===== config.mk =====
export PLATFORM = ihp-sg13g2
export DESIGN_NAME = uart_tx_fifo_core_flat
export DESIGN_NICKNAME = d
export VERILOG_FILES = /design/src/rtl/uart_tx_fifo_core_if.sv /design/src/rtl/uart_tx_fifo_core.sv /design/src/flat_wrapper.sv
export SDC_FILE = /design/constraint.sdc
export NUM_CORES = 1
export LEC_CHECK = 0
export BUFFER_PORTS_ARGS = -buffer_cell sg13g2_buf_2
export CORE_AREA = 20 20 257 213
export DETAILED_ROUTE_END_ITERATION = 10
export DIE_AREA = 0 0 277 233
export PLACE_DENSITY = 0.64
export SLEW_MARGIN = 20
export SYNTH_ARGS = -nofsm -noshare
export SYNTH_HDL_FRONTEND = slang
export SYNTH_SLANG_ARGS = --single-unit

===== constraint.sdc =====
create_clock -name clk -period 3.12 [get_ports clk]
set_input_delay 0.156 -clock clk [delete_from_list [all_inputs] [get_ports clk]]
set_output_delay 0.156 -clock clk [all_outputs]
set_load 0.1 [all_outputs]

===== src/rtl/uart_tx_fifo_core_if.sv =====
// uart_tx_fifo_core_if
// Groups the configuration, push and status signals of the UART transmit channel.
//   master : bus wrapper side; drives config and push, observes status.
//   slave  : transmit core side.
// Signals:
//   tx_en, baud_div, data_bits, parity_mode, stop2 : frame configuration
//   wr_valid, wr_data, wr_ready                    : FIFO push handshake
//   ovf_clr, ovf                                   : sticky overflow flag and its clear
//   fifo_level, tx_busy, irq_idle                  : status
interface uart_tx_fifo_core_if #(
  parameter int unsigned FIFO_DEPTH = 16,
  parameter int unsigned DIV_W      = 16
);
  localparam int unsigned LVL_W = $clog2(FIFO_DEPTH) + 1;

  logic             tx_en;
  logic [DIV_W-1:0] baud_div;
  logic [1:0]       data_bits;
  logic [1:0]       parity_mode;
  logic             stop2;
  logic             wr_valid;
  logic [7:0]       wr_data;
  logic             wr_ready;
  logic             ovf_clr;
  logic             ovf;
  logic [LVL_W-1:0] fifo_level;
  logic             tx_busy;
  logic             irq_idle;

  modport master (
    output tx_en, baud_div, data_bits, parity_mode, stop2, wr_valid, wr_data, ovf_clr,
    input  wr_ready, ovf, fifo_level, tx_busy, irq_idle
  );

  modport slave (
    input  tx_en, baud_div, data_bits, parity_mode, stop2, wr_valid, wr_data, ovf_clr,
    output wr_ready, ovf, fifo_level, tx_busy, irq_idle
  );
endinterface


===== src/rtl/uart_tx_fifo_core.sv =====
// uart_tx_fifo_core
// Buffered UART transmitter: bytes are pushed into a FIFO and serialised with runtime-selected
// data length (5-8), parity (none/even/odd/mark) and one or two stop bits. Each frame latches
// its configuration when its byte is popped.
// Ports:
//   clk     : clock
//   rst     : asynchronous active-high reset; aborts any frame in progress
//   bus     : configuration / push / status bundle (slave side)
//   uart_tx : registered serial output, idle high
module uart_tx_fifo_core #(
  parameter int unsigned FIFO_DEPTH = 16,
  parameter int unsigned DIV_W      = 16
) (
  input  logic                  clk,
  input  logic                  rst,
  uart_tx_fifo_core_if.slave    bus,
  output logic                  uart_tx
);

  localparam int unsigned AW = $clog2(FIFO_DEPTH);
  localparam int unsigned LW = AW + 1;
  localparam logic [LW-1:0] FULL_LVL = LW'(FIFO_DEPTH);

  typedef enum logic [2:0] {StIdle, StStart, StData, StParity, StStop} state_e;

  // FIFO storage and bookkeeping
  logic [7:0]    r_mem [FIFO_DEPTH];
  logic [AW-1:0] r_wr_ptr;
  logic [AW-1:0] r_rd_ptr;
  logic [LW-1:0] r_level;
  logic          r_ovf;

  // Frame state
  state_e           r_state;
  logic [DIV_W-1:0] r_baud_cnt;
  logic [DIV_W-1:0] r_div;
  logic [7:0]       r_shift;
  logic [2:0]       r_bit_idx;
  logic [2:0]       r_last_idx;
  logic             r_par_en;
  logic             r_par_bit;
  logic             r_stop2;
  logic             r_stop_idx;
  logic             r_tx;
  logic             r_busy;
  logic             r_irq;

  // Next-state values
  state_e           w_state_nxt;
  logic [DIV_W-1:0] w_cnt_nxt;
  logic [DIV_W-1:0] w_div_nxt;
  logic [7:0]       w_shift_nxt;
  logic [2:0]       w_bit_idx_nxt;
  logic [2:0]       w_last_idx_nxt;
  logic             w_par_en_nxt;
  logic             w_par_bit_nxt;
  logic             w_stop2_nxt;
  logic             w_stop_idx_nxt;
  logic             w_tx_nxt;
  logic             w_busy_nxt;
  logic             w_irq_nxt;
  logic             w_start;

  logic             w_wr_ready;
  logic             w_push;
  logic             w_pop;
  logic             w_empty;
  logic [7:0]       w_head;
  logic [7:0]       w_mask;
  logic [7:0]       w_head_bits;
  logic             w_par_calc;
  logic             w_bit_end;
  logic [DIV_W-1:0] w_cnt_dec;

  // ---------------------------------------------------------------------------------------------
  // FIFO
  // ---------------------------------------------------------------------------------------------
  // Readiness looks only at the registered level, so a same-cycle pop cannot admit a push.
  assign w_wr_ready = (r_level != FULL_LVL);
  assign w_push     = bus.wr_valid && w_wr_ready;
  assign w_pop      = w_start;
  assign w_empty    = (r_level == '0);
  assign w_head     = r_mem[r_rd_ptr];

  always_ff @(posedge clk) begin
    if (w_push) begin
      r_mem[r_wr_ptr] <= bus.wr_data;
    end
  end

  always_ff @(posedge clk or posedge rst) begin
    if (rst) begin
      r_wr_ptr <= '0;
      r_rd_ptr <= '0;
      r_level  <= '0;
      r_ovf    <= 1'b0;
    end else begin
      if (w_push) begin
        r_wr_ptr <= r_wr_ptr + AW'(1);
      end
      if (w_pop) begin
        r_rd_ptr <= r_rd_ptr + AW'(1);
      end
      if (w_push && !w_pop) begin
        r_level <= r_level + LW'(1);
      end else if (!w_push && w_pop) begin
        r_level <= r_level - LW'(1);
      end
      // A dropped push outranks a clear in the same cycle.
      if (bus.wr_valid && !w_wr_ready) begin
        r_ovf <= 1'b1;
      end else if (bus.ovf_clr) begin
        r_ovf <= 1'b0;
      end
    end
  end

  // ---------------------------------------------------------------------------------------------
  // Parity of the head word, computed over the selected data length only
  // ---------------------------------------------------------------------------------------------
  assign w_mask      = 8'hFF >> (2'd3 - bus.data_bits);
  assign w_head_bits = w_head & w_mask;

  always_comb begin
    w_par_calc = 1'b0;
    unique case (bus.parity_mode)
      2'b00: w_par_calc = 1'b0;
      2'b01: w_par_calc = ^w_head_bits;
      2'b10: w_par_calc = ~^w_head_bits;
      2'b11: w_par_calc = 1'b1;
    endcase
  end

  // ---------------------------------------------------------------------------------------------
  // Frame FSM
  // ---------------------------------------------------------------------------------------------
  assign w_bit_end = (r_baud_cnt == '0);
  assign w_cnt_dec = r_baud_cnt - DIV_W'(1);

  always_comb begin
    w_state_nxt    = r_state;
    w_cnt_nxt      = r_baud_cnt;
    w_div_nxt      = r_div;
    w_shift_nxt    = r_shift;
    w_bit_idx_nxt  = r_bit_idx;
    w_last_idx_nxt = r_last_idx;
    w_par_en_nxt   = r_par_en;
    w_par_bit_nxt  = r_par_bit;
    w_stop2_nxt    = r_stop2;
    w_stop_idx_nxt = r_stop_idx;
    w_tx_nxt       = r_tx;
    w_busy_nxt     = r_busy;
    w_irq_nxt      = 1'b0;
    w_start        = 1'b0;

    case (r_state)
      StIdle: begin
        w_tx_nxt   = 1'b1;
        w_busy_nxt = 1'b0;
        if (bus.tx_en && !w_empty) begin
          w_start = 1'b1;
        end
      end

      StStart: begin
        if (w_bit_end) begin
          w_state_nxt   = StData;
          w_cnt_nxt     = r_div;
          w_bit_idx_nxt = 3'd0;
          w_tx_nxt      = r_shift[0];
        end else begin
          w_cnt_nxt = w_cnt_dec;
        end
      end

      StData: begin
        if (w_bit_end) begin
          w_cnt_nxt = r_div;
          if (r_bit_idx == r_last_idx) begin
            if (r_par_en) begin
              w_state_nxt = StParity;
              w_tx_nxt    = r_par_bit;
            end else begin
              w_state_nxt    = StStop;
              w_tx_nxt       = 1'b1;
              w_stop_idx_nxt = 1'b0;
            end
          end else begin
            w_bit_idx_nxt = r_bit_idx + 3'd1;
            w_shift_nxt   = r_shift >> 1;
            w_tx_nxt      = r_shift[1];
          end
        end else begin
          w_cnt_nxt = w_cnt_dec;
        end
      end

      StParity: begin
        if (w_bit_end) begin
          w_state_nxt    = StStop;
          w_cnt_nxt      = r_div;
          w_tx_nxt       = 1'b1;
          w_stop_idx_nxt = 1'b0;
        end else begin
          w_cnt_nxt = w_cnt_dec;
        end
      end

      StStop: begin
        if (w_bit_end) begin
          if (r_stop2 && !r_stop_idx) begin
            w_stop_idx_nxt = 1'b1;
            w_cnt_nxt      = r_div;
          end else if (bus.tx_en && !w_empty) begin
            // Back-to-back frame, no idle gap.
            w_start = 1'b1;
          end else begin
            w_state_nxt = StIdle;
            w_tx_nxt    = 1'b1;
            w_busy_nxt  = 1'b0;
            w_irq_nxt   = w_empty;
          end
        end else begin
          w_cnt_nxt = w_cnt_dec;
        end
      end

      default: begin
        w_state_nxt = StIdle;
        w_tx_nxt    = 1'b1;
        w_busy_nxt  = 1'b0;
      end
    endcase

    // Frame start pops the head and freezes the configuration for the whole frame.
    if (w_start) begin
      w_state_nxt    = StStart;
      w_cnt_nxt      = bus.baud_div;
      w_div_nxt      = bus.baud_div;
      w_shift_nxt    = w_head;
      w_last_idx_nxt = {1'b0, bus.data_bits} + 3'd4;
      w_par_en_nxt   = (bus.parity_mode != 2'b00);
      w_par_bit_nxt  = w_par_calc;
      w_stop2_nxt    = bus.stop2;
      w_stop_idx_nxt = 1'b0;
      w_tx_nxt       = 1'b0;
      w_busy_nxt     = 1'b1;
    end
  end

  always_ff @(posedge clk or posedge rst) begin
    if (rst) begin
      r_state    <= StIdle;
      r_baud_cnt <= '0;
      r_div      <= '0;
      r_shift    <= '0;
      r_bit_idx  <= '0;
      r_last_idx <= '0;
      r_par_en   <= 1'b0;
      r_par_bit  <= 1'b0;
      r_stop2    <= 1'b0;
      r_stop_idx <= 1'b0;
      r_tx       <= 1'b1;
      r_busy     <= 1'b0;
      r_irq      <= 1'b0;
    end else begin
      r_state    <= w_state_nxt;
      r_baud_cnt <= w_cnt_nxt;
      r_div      <= w_div_nxt;
      r_shift    <= w_shift_nxt;
      r_bit_idx  <= w_bit_idx_nxt;
      r_last_idx <= w_last_idx_nxt;
      r_par_en   <= w_par_en_nxt;
      r_par_bit  <= w_par_bit_nxt;
      r_stop2    <= w_stop2_nxt;
      r_stop_idx <= w_stop_idx_nxt;
      r_tx       <= w_tx_nxt;
      r_busy     <= w_busy_nxt;
      r_irq      <= w_irq_nxt;
    end
  end

  // ---------------------------------------------------------------------------------------------
  // Outputs
  // ---------------------------------------------------------------------------------------------
  assign bus.wr_ready   = w_wr_ready;
  assign bus.ovf        = r_ovf;
  assign bus.fifo_level = r_level;
  assign bus.tx_busy    = r_busy;
  assign bus.irq_idle   = r_irq;
  assign uart_tx        = r_tx;

endmodule

===== src/flat_wrapper.sv =====
// flat-port wrapper written by rule: the top's interface ports become plain ports
module uart_tx_fifo_core_flat 
#(
  parameter int unsigned FIFO_DEPTH = 16,
  parameter int unsigned DIV_W      = 16
)
  (clk, rst, uart_tx, bus_tx_en, bus_baud_div, bus_data_bits, bus_parity_mode, bus_stop2, bus_wr_valid, bus_wr_data, bus_ovf_clr, bus_wr_ready, bus_ovf, bus_fifo_level, bus_tx_busy, bus_irq_idle);
  uart_tx_fifo_core_if #(.FIFO_DEPTH(FIFO_DEPTH), .DIV_W(DIV_W)) bus_i ();
  input  logic clk;
  input  logic rst;
  output logic uart_tx;
  input wire logic [$bits(bus_i.tx_en)-1:0] bus_tx_en;
  input wire logic [$bits(bus_i.baud_div)-1:0] bus_baud_div;
  input wire logic [$bits(bus_i.data_bits)-1:0] bus_data_bits;
  input wire logic [$bits(bus_i.parity_mode)-1:0] bus_parity_mode;
  input wire logic [$bits(bus_i.stop2)-1:0] bus_stop2;
  input wire logic [$bits(bus_i.wr_valid)-1:0] bus_wr_valid;
  input wire logic [$bits(bus_i.wr_data)-1:0] bus_wr_data;
  input wire logic [$bits(bus_i.ovf_clr)-1:0] bus_ovf_clr;
  output wire logic [$bits(bus_i.wr_ready)-1:0] bus_wr_ready;
  output wire logic [$bits(bus_i.ovf)-1:0] bus_ovf;
  output wire logic [$bits(bus_i.fifo_level)-1:0] bus_fifo_level;
  output wire logic [$bits(bus_i.tx_busy)-1:0] bus_tx_busy;
  output wire logic [$bits(bus_i.irq_idle)-1:0] bus_irq_idle;
  assign bus_i.tx_en = bus_tx_en;
  assign bus_i.baud_div = bus_baud_div;
  assign bus_i.data_bits = bus_data_bits;
  assign bus_i.parity_mode = bus_parity_mode;
  assign bus_i.stop2 = bus_stop2;
  assign bus_i.wr_valid = bus_wr_valid;
  assign bus_i.wr_data = bus_wr_data;
  assign bus_i.ovf_clr = bus_ovf_clr;
  assign bus_wr_ready = bus_i.wr_ready;
  assign bus_ovf = bus_i.ovf;
  assign bus_fifo_level = bus_i.fifo_level;
  assign bus_tx_busy = bus_i.tx_busy;
  assign bus_irq_idle = bus_i.irq_idle;
  uart_tx_fifo_core #(.FIFO_DEPTH(FIFO_DEPTH), .DIV_W(DIV_W)) u_core (.clk(clk), .rst(rst), .bus(bus_i), .uart_tx(uart_tx));
endmodule

### Word level (Yosys, flattened, before mapping)

Memories as Yosys holds them, arrays and structs flattened.
Index checks and enable logic that the tools add are counted.
Widths: inputs -> output; s select.

| operators by class | value |
|---|---|
| add/subtract/negate cells | 8 |
| shift-type cells | 1 |
| eq/ne operators | 25 |
| div/mod/pow operators | 0 |
| multipliers | 0 |
| bitwise logic cells | 1 |
| order comparisons | 0 |
| reductions and logical operators | 33 |
| muxes and demuxes | 61 |

Operators by type and width:

| operator | count |
|---|---|
| $mux 16 | 4 |
| $mux 3 | 12 |
| $mux 8 | 4 |
| $pmux 16 s2 | 1 |
| $mux 1 | 31 |
| $ne 3x1->1 const B | 6 |
| $logic_not 16->1 | 1 |
| $sub 16x1->16 const B | 1 |
| $pmux 3 s5 | 1 |
| $reduce_bool 2->1 | 6 |
| $mux 5 | 2 |
| $ne 2x1->1 const B | 5 |
| $add 4x1->4 const B | 2 |
| $and 8x8->8 | 1 |
| $pmux 1 s4 | 2 |
| $reduce_and 4->1 | 2 |
| $reduce_and 8->1 | 1 |
| $reduce_xnor 8->1 | 1 |
| $reduce_xor 8->1 | 1 |
| $shr 8x2->8 const A | 1 |
| $reduce_and 7->1 | 1 |
| $eq 3x2->1 const B | 2 |
| $logic_and 1x1->1 | 6 |
| $ne 3x2->1 const B | 2 |
| other kinds (27) | 33 |

| storage, ports and cells | value |
|---|---|
| input bits | 34 |
| ROM bits | 0 |
| memories | 1 |
| bits in writable memories | 128 |
| flip-flop bits (word level) | 70 |
| output and inout bits | 10 |
| logic and storage cells | 147 |
| latch bits | 0 |

Memory list:

| memory | depth | bits a word | read ports | clocked after memory_dff | wr ports | RTL line | source |
|---|---|---|---|---|---|---|---|
| u_core.r_mem | 16 | 8 | 1 | 0 | 1 | uart_tx_fifo_core.sv:27 | `logic [7:0] r_mem [FIFO_DEPTH];` |

### Depth between registers and ports, before layout

Gate-level depths: netlist (run 1).

| depth | value |
|---|---|
| depth in word-level cells | 10 |
| gate-level depth with buffers | 13 |
| depth with buffers taken out | 10 |

### Worst setup path before layout (run 1)

Ideal clock, no wire load.

| path | value |
|---|---|
| kind | reg2reg |
| start | reg u_core.r_level[0] (netlist: u_core.bus.fifo_level[0]) |
| end | mem u_core.r_mem[7][0] |
| setup time | 0.122 ns |
| data required time | 2.998 ns |
| arrival time | 2.262 ns |
| path buffers | 4 |
| path slack | 0.736 ns |
| stages on the path, launching flop included | 12 |
| path through | dfrbpq_1 -> buf_2 -> nor3_1 -> nor2b_1 -> nand2_1 -> and2_1 -> buf_1 -> nand3_1 -> buf_1 -> nand2b_1 -> buf_2 -> mux2_1 |

| on the way | value |
|---|---|
| cells in the longest elaborated chain, start to end | 4 |

RTL lines:

| element | RTL line | source |
|---|---|---|
| from (decl) | uart_tx_fifo_core.sv:30 | `logic [LW-1:0] r_level;` |
| from (signal assigned) | uart_tx_fifo_core.sv:105 | `r_level <= r_level + LW'(1);` |
| from (signal assigned) | uart_tx_fifo_core.sv:107 | `r_level <= r_level - LW'(1);` |
| $ne 5x5->1 | uart_tx_fifo_core.sv:79 | `assign w_wr_ready = (r_level != FULL_LVL);` |
| via bus_wr_ready | flat_wrapper.sv:20 | `output wire logic [$bits(bus_i.wr_ready)-1:0] bus_wr_ready;` |
| $logic_and 1x1->1 | uart_tx_fifo_core.sv:80 | `assign w_push = bus.wr_valid && w_wr_ready;` |
| $mux 1 | uart_tx_fifo_core.sv:86 | `if (w_push) begin` |
| $mux 1 (not written as such) | uart_tx_fifo_core.sv:87 | `r_mem[r_wr_ptr] <= bus.wr_data;` |
| to (decl) | uart_tx_fifo_core.sv:27 |  |

The timed path passes the listed nets, and every way through them passes these cells.

### Worst setup path in the final report (run 1)

| path | value |
|---|---|
| start | reg u_core.r_rd_ptr[1] |
| end | reg u_core.r_par_bit |

| on the way | value |
|---|---|
| cells in the longest elaborated chain, start to end | 4 |
| elaborated cells on any way between the ends | 5 |

RTL lines:

| element | RTL line | source |
|---|---|---|
| from (decl) | uart_tx_fifo_core.sv:29 | `logic [AW-1:0] r_rd_ptr;` |
| from (signal assigned) | uart_tx_fifo_core.sv:102 | `r_rd_ptr <= r_rd_ptr + AW'(1);` |
| $mem_v2 16x8 (*) | - |  |
| $and 8x8->8 (*) | uart_tx_fifo_core.sv:122 | `assign w_head_bits = w_head & w_mask;` |
| $reduce_xnor 8->1 or $reduce_xor 8->1 (tied branches) | uart_tx_fifo_core.sv:129, uart_tx_fifo_core.sv:128 |  |
| $pmux 1 s4 (*) | uart_tx_fifo_core.sv:126 | `unique case (bus.parity_mode)` |
| to (signal assigned) | uart_tx_fifo_core.sv:274 | `r_par_bit <= w_par_bit_nxt;` |
| to (decl) | uart_tx_fifo_core.sv:41 | `logic r_par_bit;` |

Every way passes the cells marked *; elsewhere a longest branch is shown, timed or not.
A chain may end at the register's enable or synchronous reset.

==> results.ini, run 1 <==
[synth]
synth_comb_area_leader=multiplexers
synth_cell_types=34
yosys_warnings=1
synthSimpleGateAreaFrac=0.0917
ys_seq_elements=198
syn_area_per_cell_sq_um=21.8
synthCells=816
synth-compound-area-share=0.0686
muxShareOfSynthArea=0.231
synth_area_sq_um=17800
synth-seq-area-share=0.546
synth_xor_area_frac=0.0164

[routing]
routedWlPerCell_microns=29.3
vias=6496
drt_wl_total_microns=31200
route.detailed.drc=0
ant_nets=0
dr.first_iter.drc_count=209
via_per_inst=6.09
dr.pass1.iters=4

[flow_run]
maxCapViolCount=0

[sta]
clock.fmax_ghz=0.438
setup_violations=0
finalCriticalPeriod_ns=2.28
fin_crit_sh=0.732
hold_viol=0
drv_slew=0
setup_tns_ns=0
finalClockSkew_ns=0.00880
slew_headroom=0.716
rsz0062_at_grt=false
tightest_slew_ns=0.712
drv_fanout=1

[final_layout]
syn_to_final_growth_pct=17.6
final_cell_count_no_fill=1066
antenna_cells=0
nFillCells=2504
nNetsFinal=1096
drive_gt1_frac=0.0994

[critical_path]
crit_top_cell=mux2_1
cp-start-kind=flop
r2r-end=u_core.r_par_bit
cp.arrival_ns=2.53
r2r-start=u_core.r_rd_ptr[1]
cp-end-kind=flop
cpPeakStageDelay_ns=0.37
critical-path-top-delay-family=multiplexers
required_ns=3.37
worstPathCellList=buf_1, mux4_1, mux2_1, mux2_1, nand2b_1, a22oi_1, nand3b_1, xnor2_1, xnor2_1, mux2_1, mux2_1
r2r_cells=11
r2r_slack_ns=0.84
path_buf_inv=1
critPathKind=reg -> reg
crit_path_max_fanout=8
crit_slowest_cell=buf_1

[global_routing]
grt_pass1_vias=7118
grt_usage=0.0643
grt_first_pass_wirelength_microns=48200
grt_max_degree=17
overflow=0
antenna_found_initial=0

[die]
num_io_pins=44
dieHeight_microns=233
well_tap_count=0
coreArea_sq_um=44700
start_util=0.397
row_count=50
die_area_sq_um=64500
die_x_microns=277

[power_and_ir_drop]
p_leak_nw=1640
combPwrFrac=0.284
ir_drop_v=0.00812
netSwitchingFraction=0.245
seqPwrFrac=0.502
p_per_area_nw_per_um2=520
p_sw_mw=2.66
p_int_mw=8.19
power_frac_clock=0.213
power_mw=10.9

[cts]
cts_resized=0
clkTransAtPathRegs_ns=0.03
h-tree-depth=5
clock_sinks=198
clk_latency_ns=0.37
cts-root-buf=buf_8
tritoncts=built
numCtsBuffers=49
clockBufferDepth=3
cts_setup_buffers=0

[hold_path]
worstHoldPathType=in -> reg
min_path_cells=3
holdPathEnd=u_core.r_par_en
hold_start=bus_parity_mode[0]

[placement]
dpl.hpwl_microns=22300
gp_congestion=0.471
dp.cells=984
port-buffer-count=43

[status]
violations=fanout limit
outcome=complete, but fails checks

[worst max-delay path by stage]
stage                               to                     start  cells after the start  slack (ns)
floorplan           u_core.r_mem[7][0]  u_core.bus.fifo_level[0]                     11        0.74
global placement      u_core.r_par_bit        u_core.r_rd_ptr[1]                     11        0.86
detailed placement    u_core.r_par_bit        u_core.r_rd_ptr[1]                     11        0.83
CTS                   u_core.r_par_bit        u_core.r_rd_ptr[0]                     12        0.81
global route          u_core.r_par_bit        u_core.r_rd_ptr[0]                     11        0.65
finish                u_core.r_par_bit        u_core.r_rd_ptr[1]                     11        0.84
[cells by family (layout without fill, tap and decap cells)]
logic type	after synthesis	count (layout)
and+or+nand+nor	184	184
buffers and inverters	96	219
other	1	128
AOI/OAI and AO/OA	124	124
DFF	198	198
xor gates and xnor gates	20	20
muxes	193	193
[worst register-to-register path: stages, from the launching register on]
cell      delay (ns)
dfrbpq_1        0.33
buf_1           0.37
mux4_1          0.32
mux2_1          0.14
mux2_1          0.20
nand2b_1        0.11
a22oi_1         0.08
nand3b_1        0.09
xnor2_1         0.10
xnor2_1         0.13
mux2_1          0.19
mux2_1          0.11
[repair_timing]
| item | 4_1_cts | 5_1_grt |
|---|---|---|
| hold endpoints to repair | 35 | 0 |
| hold buffers | 27 | 0 |
| setup endpoints to repair | 0 | 0 |
[metrics by stage]
step / instance area (sq um) / util / setup WS (ns) / hold WS [ns]
6_report: 20900 / 0.467 / 0.835 / 0.0316
5_1_grt: 20900 / 0.467 / 0.647 / 0.0101
4_1_cts: 20900 / 0.467 / 0.810 / 0.00572
3_5_place_dp: 18900 / 0.422 / 0.829 / 0.281
3_3_place_gp: 18900 / 0.422 / 0.857 / 0.271
2_1_floorplan: 18700 / - / 0.736 / 0.237
[power groups by stage]
stage / registers (mW) / logic [mW] / clock network (mW)
after floorplan: 5.43 / 2.48 / 0
after global placement: 5.47 / 3.02 / 0
after detailed placement: 5.49 / 3.06 / 0
after CTS: 5.46 / 3.10 / 2.34
after global routing: 5.55 / 3.37 / 2.44
final: 5.45 / 3.09 / 2.32
[sequential cells by signal, summed over array words and instances, names as in the netlist]
| register | count |
|---|---|
| u_core.bus.ovf | 1 |
| u_core.r_mem | 128 |
| u_core.r_last_idx | 3 |
| u_core.bus.irq_idle | 1 |
| u_core.r_par_bit | 1 |
| u_core.r_par_en | 1 |
| u_core.uart_tx | 1 |
| u_core.r_bit_idx | 3 |
| u_core.r_div | 16 |
| u_core.r_rd_ptr | 4 |
| u_core.r_state | 3 |
| u_core.r_wr_ptr | 4 |
| u_core.r_stop_idx | 1 |
| u_core.bus.fifo_level | 5 |
| u_core.r_shift | 8 |
| u_core.r_baud_cnt | 16 |
| u_core.bus.tx_busy | 1 |
| u_core.r_stop2 | 1 |
[synthesized netlist by cell type]
| cell | instances | share of area |
|---|---|---|
| dfrbpq_1 | 198 | 0.55 |
| nor2b_1 | 14 | 0.0072 |
| xnor2_1 | 16 | 0.013 |
| buf_4 | 9 | 0.0074 |
| nand4_1 | 7 | 0.0043 |
| or2_1 | 7 | 0.0036 |
| buf_2 | 18 | 0.0092 |
| a21oi_1 | 43 | 0.022 |
| nor4_1 | 3 | 0.0018 |
| buf_1 | 38 | 0.016 |
| mux4_1 | 30 | 0.064 |
| nor4_2 | 3 | 0.0037 |
| buf_8 | 4 | 0.0053 |
| nand3b_1 | 3 | 0.0021 |
| nand3_1 | 14 | 0.0072 |
| tiehi | 1 | 0.00041 |
| or3_1 | 2 | 0.0014 |
| o21ai_1 | 50 | 0.026 |
| nor3_1 | 13 | 0.0066 |
| a22oi_1 | 12 | 0.0073 |
| nand2_2 | 4 | 0.0025 |
| a21o_2 | 1 | 0.00082 |
| or4_1 | 1 | 0.00082 |
| a21o_1 | 18 | 0.013 |
| nor2_1 | 35 | 0.014 |
| nor3_2 | 1 | 0.00092 |
| nand2_1 | 46 | 0.019 |
| xor2_1 | 4 | 0.0033 |
| nand2b_1 | 17 | 0.0087 |
| nor2_2 | 2 | 0.0012 |
| and2_1 | 10 | 0.0051 |
| and3_1 | 2 | 0.0014 |
| mux2_1 | 163 | 0.17 |
| inv_1 | 27 | 0.0083 |
[placed cells by master (no fill, tap or decap), types with 4 or more instances in the layout]
cell type	Yosys	final
tiehi	1	128
buf_16	0	16
dfrbpq_1	198	198
dlygate4sd3_1	0	27
nor2b_1	14	14
a21o_1	18	18
nand3_1	14	14
nand2_1	46	46
o21ai_1	50	50
buf_2	18	46
a21oi_1	43	43
nand2b_1	17	17
nand4_1	7	7
buf_8	4	33
xnor2_1	16	16
xor2_1	4	4
or2_1	7	7
mux2_1	163	163
buf_1	38	64
nor3_1	13	13
nor2_1	35	35
mux4_1	30	30
inv_1	27	33
and2_1	10	10
nand2_2	4	4
a22oi_1	12	12
[per-layer routing]
metal | part of all wire | wire [microns] | vias up | GRT usage
Metal5 | 0 | 0 | - | 0
Metal3 | 0.50 | 15700 | 71 | 0.119
Metal4 | 0.011 | 337 | 0 | 0
Metal2 | 0.49 | 15200 | 2992 | 0.140
Metal1 | - | - | 3433 | -
[cell type report]
| cell class | instances | area [sq um] | area share |
|---|---|---|---|
| tie | 128 | 929 | 0.0445 |
| sequential | 198 | 9700 | 0.465 |
| timing repair buffer | 137 | 1320 | 0.0634 |
| multi-input combinational | 521 | 7240 | 0.347 |
| clock buffer | 49 | 1500 | 0.0721 |
| inverter | 27 | 147 | 0.00704 |
| clock inverter | 6 | 32.7 | 0.00156 |
Power figures use the tool's default switching activity.
==> run 2: changes to the inputs <==
==> constraint.sdc (replaced) <==
create_clock -name clk -period 2.2 [get_ports clk]
set_input_delay 0.11 -clock clk [delete_from_list [all_inputs] [get_ports clk]]
set_output_delay 0.11 -clock clk [all_outputs]
set_load 0.1 [all_outputs]
==> run 2 against run 1 <==
- the run still ends with fanout limit unresolved
- final area is 1.8% higher
- sequential share of layout area is 0.83 points lower
- combinational power is 46% higher
- count of clock-buffer cells in the layout stayed put
- largest cell class unchanged
==> results.ini, run 2 (synthesized netlist as in run 1, its figures left out) <==
[die]
well_tap_count=0  ; unchanged
die_x_microns=277  ; unchanged
row_count=50  ; unchanged
die_area_sq_um=64500  ; unchanged
dieHeight_microns=233  ; unchanged
coreArea_sq_um=44700  ; unchanged
start_util=0.397  ; unchanged
num_io_pins=44  ; unchanged

[critical_path]
required_ns=2.44  ; -0.93 ns
cp-end-kind=flop
crit_slowest_cell=or4_1
cpPeakStageDelay_ns=0.29  ; -0.08 ns
critical-path-top-delay-family=simple AND/OR/NAND/NOR gates
worstPathCellList=or4_1, nor4_2, and2_1, nand2_2, nor4_2, buf_2, a21o_1, o21ai_1, nand2_1, a21oi_1, a21oi_1
critPathKind=reg -> reg
cp-start-kind=flop
path_buf_inv=1  ; unchanged
cp.arrival_ns=2.28  ; -0.25 ns
crit_path_max_fanout=8  ; unchanged

[global_routing]
use_metal4=0  ; unchanged
grt_max_degree=17  ; unchanged
grt_usage=0.0652  ; +0.000943
grt.busiest_layer=Metal2
grt_first_pass_wirelength_microns=49000  ; +1.7%
grt.metal3_usage=0.118  ; -0.000473
overflow=0  ; unchanged
antenna_found_initial=0  ; unchanged
grt_pass1_vias=7310  ; +2.7%
grt.metal2_usage=0.145  ; +0.00487

[final_layout]
post-route-util=0.475  ; +0.00844
final_common_cell=dfrbpq_1
syn_to_final_growth_pct=19.7
largestRegisters=u_core.r_mem (128), u_core.r_baud_cnt (16), u_core.r_div (16)
largest_reg_flops=128  ; unchanged
top_register=u_core.r_mem
antenna_cells=0  ; unchanged
final_cell_mix=dfrbpq_1, mux2_1, tiehi
nNetsFinal=1127  ; +2.8%
drive_gt1_frac=0.114  ; +0.0145
finalInstanceArea_sq_um=21200  ; +1.8%

[routing]
route.detailed.drc=0  ; unchanged
dr.pass1.iters=4  ; unchanged
drt_wl_total_microns=31900  ; +2.1%
dr.first_iter.drc_count=275  ; +32%
ant_nets=0  ; unchanged
vias=6544  ; +0.74%
via_per_inst=5.97  ; -2.1%
routedWlPerCell_microns=29.1  ; -0.76%

[sta]
finalClockSkew_ns=0.00424  ; -0.00455 ns
drv_slew=0  ; unchanged
clock.fmax_ghz=0.491  ; +12%
setup_violations=0  ; unchanged
hold_viol=0  ; unchanged
rsz0062_at_grt=true
fin_crit_sh=0.925  ; +0.193
tightest_slew_ns=0.550  ; -0.162 ns
fin_hold_ws_ns=0.105  ; +0.0736 ns
drv_fanout=1  ; unchanged
finalCriticalPeriod_ns=2.04  ; -0.249 ns
slew_headroom=0.781  ; +0.0645

[power_and_ir_drop]
p_leak_nw=1610  ; -1.7%
ir_drop_v=0.0118  ; +46%
p_per_area_nw_per_um2=730  ; +40%
power_mw=15.5  ; +43%

[cts]
numCtsBuffers=49  ; unchanged
clk_latency_ns=0.37  ; about the same
clock_sinks=198  ; unchanged
clockBufferDepth=3  ; unchanged
clkTransAtPathRegs_ns=0.03  ; about the same
h-tree-depth=5  ; unchanged
cts-root-buf=buf_8
tritoncts=built

[flow_run]
maxCapViolCount=0  ; unchanged

[placement]
dpl.hpwl_microns=23000  ; +3.0%
port-buffer-count=43  ; unchanged
gp_congestion=0.473  ; +0.45%
place_area_sq_um=19200  ; +1.5%

[status]
outcome=complete, but fails checks
violations=fanout limit

[hold_path]
worstHoldPathType=in -> async

==> run 2: changes by cell type in the layout (fill, tap and decap cells not counted), moves of 3 or more <==
cell and change:
buf_4 +3, buf_1 +11, buf_8 +5, dlygate4sd3_1 +3, buf_2 +9
==> run 2: worst paths after layout <==
path	startpoint	to	slack (ns)	depth (start not counted)
max	u_core.r_baud_cnt[0]	u_core.r_baud_cnt[9]	0.16	11
min	rst	u_core.r_wr_ptr[2]	0.11	2
max reg2reg	u_core.r_baud_cnt[0]	u_core.r_baud_cnt[9]	0.16	11
min reg2reg	u_core.r_div[7]	u_core.r_div[7]	0.29	2
max in group asynchronous	rst	u_core.bus.irq_idle	1.52	4
min in group clk	bus_wr_data[2]	u_core.r_mem[3][2]	0.11	3
==> run 2: final cells by class <==
class,instances,area (sq um)
fillers,2525,23500
flip-flops and latches,198,9700
multi-input cells,521,7240
repair buffers,168,1690
clock buffers,49,1500
tie cells,128,929
inverters,27,147
clock inverters,6,32.7
==> run 2: repair_timing <==
item	4_1_cts	5_1_grt
endpoints found under the hold margin	43	0
hold buffers	30	0
resized for setup	0	3
setup endpoints to repair	0	10
setup buffers	0	6
==> run 2: routing by layer <==
metal,vias up,wire length [microns],share of wire
Metal4,0,294,0.0092
Metal3,62,15600,0.49
Metal1,3496,-,-
Metal2,2986,16000,0.50
Metal5,-,0,0
==> run 2: power by group <==
| part | internal (mW) | total [mW] | switching (mW) |
|---|---|---|---|
| clock | 2.17 | 3.27 | 1.11 |
| combinational | 2.47 | 4.50 | 2.03 |
| sequential | 7.09 | 7.74 | 0.649 |
==> run 2: through the flow <==
step	cells	TNS (ns)	setup slack, ns
floorplan	943	0	0.0343
global placement	1006	0	0.127
detailed placement	1006	0	0.0854
CTS	1091	0	0.0659
global route	1097	-0.0311	-0.0311
finish	1097	0	0.164
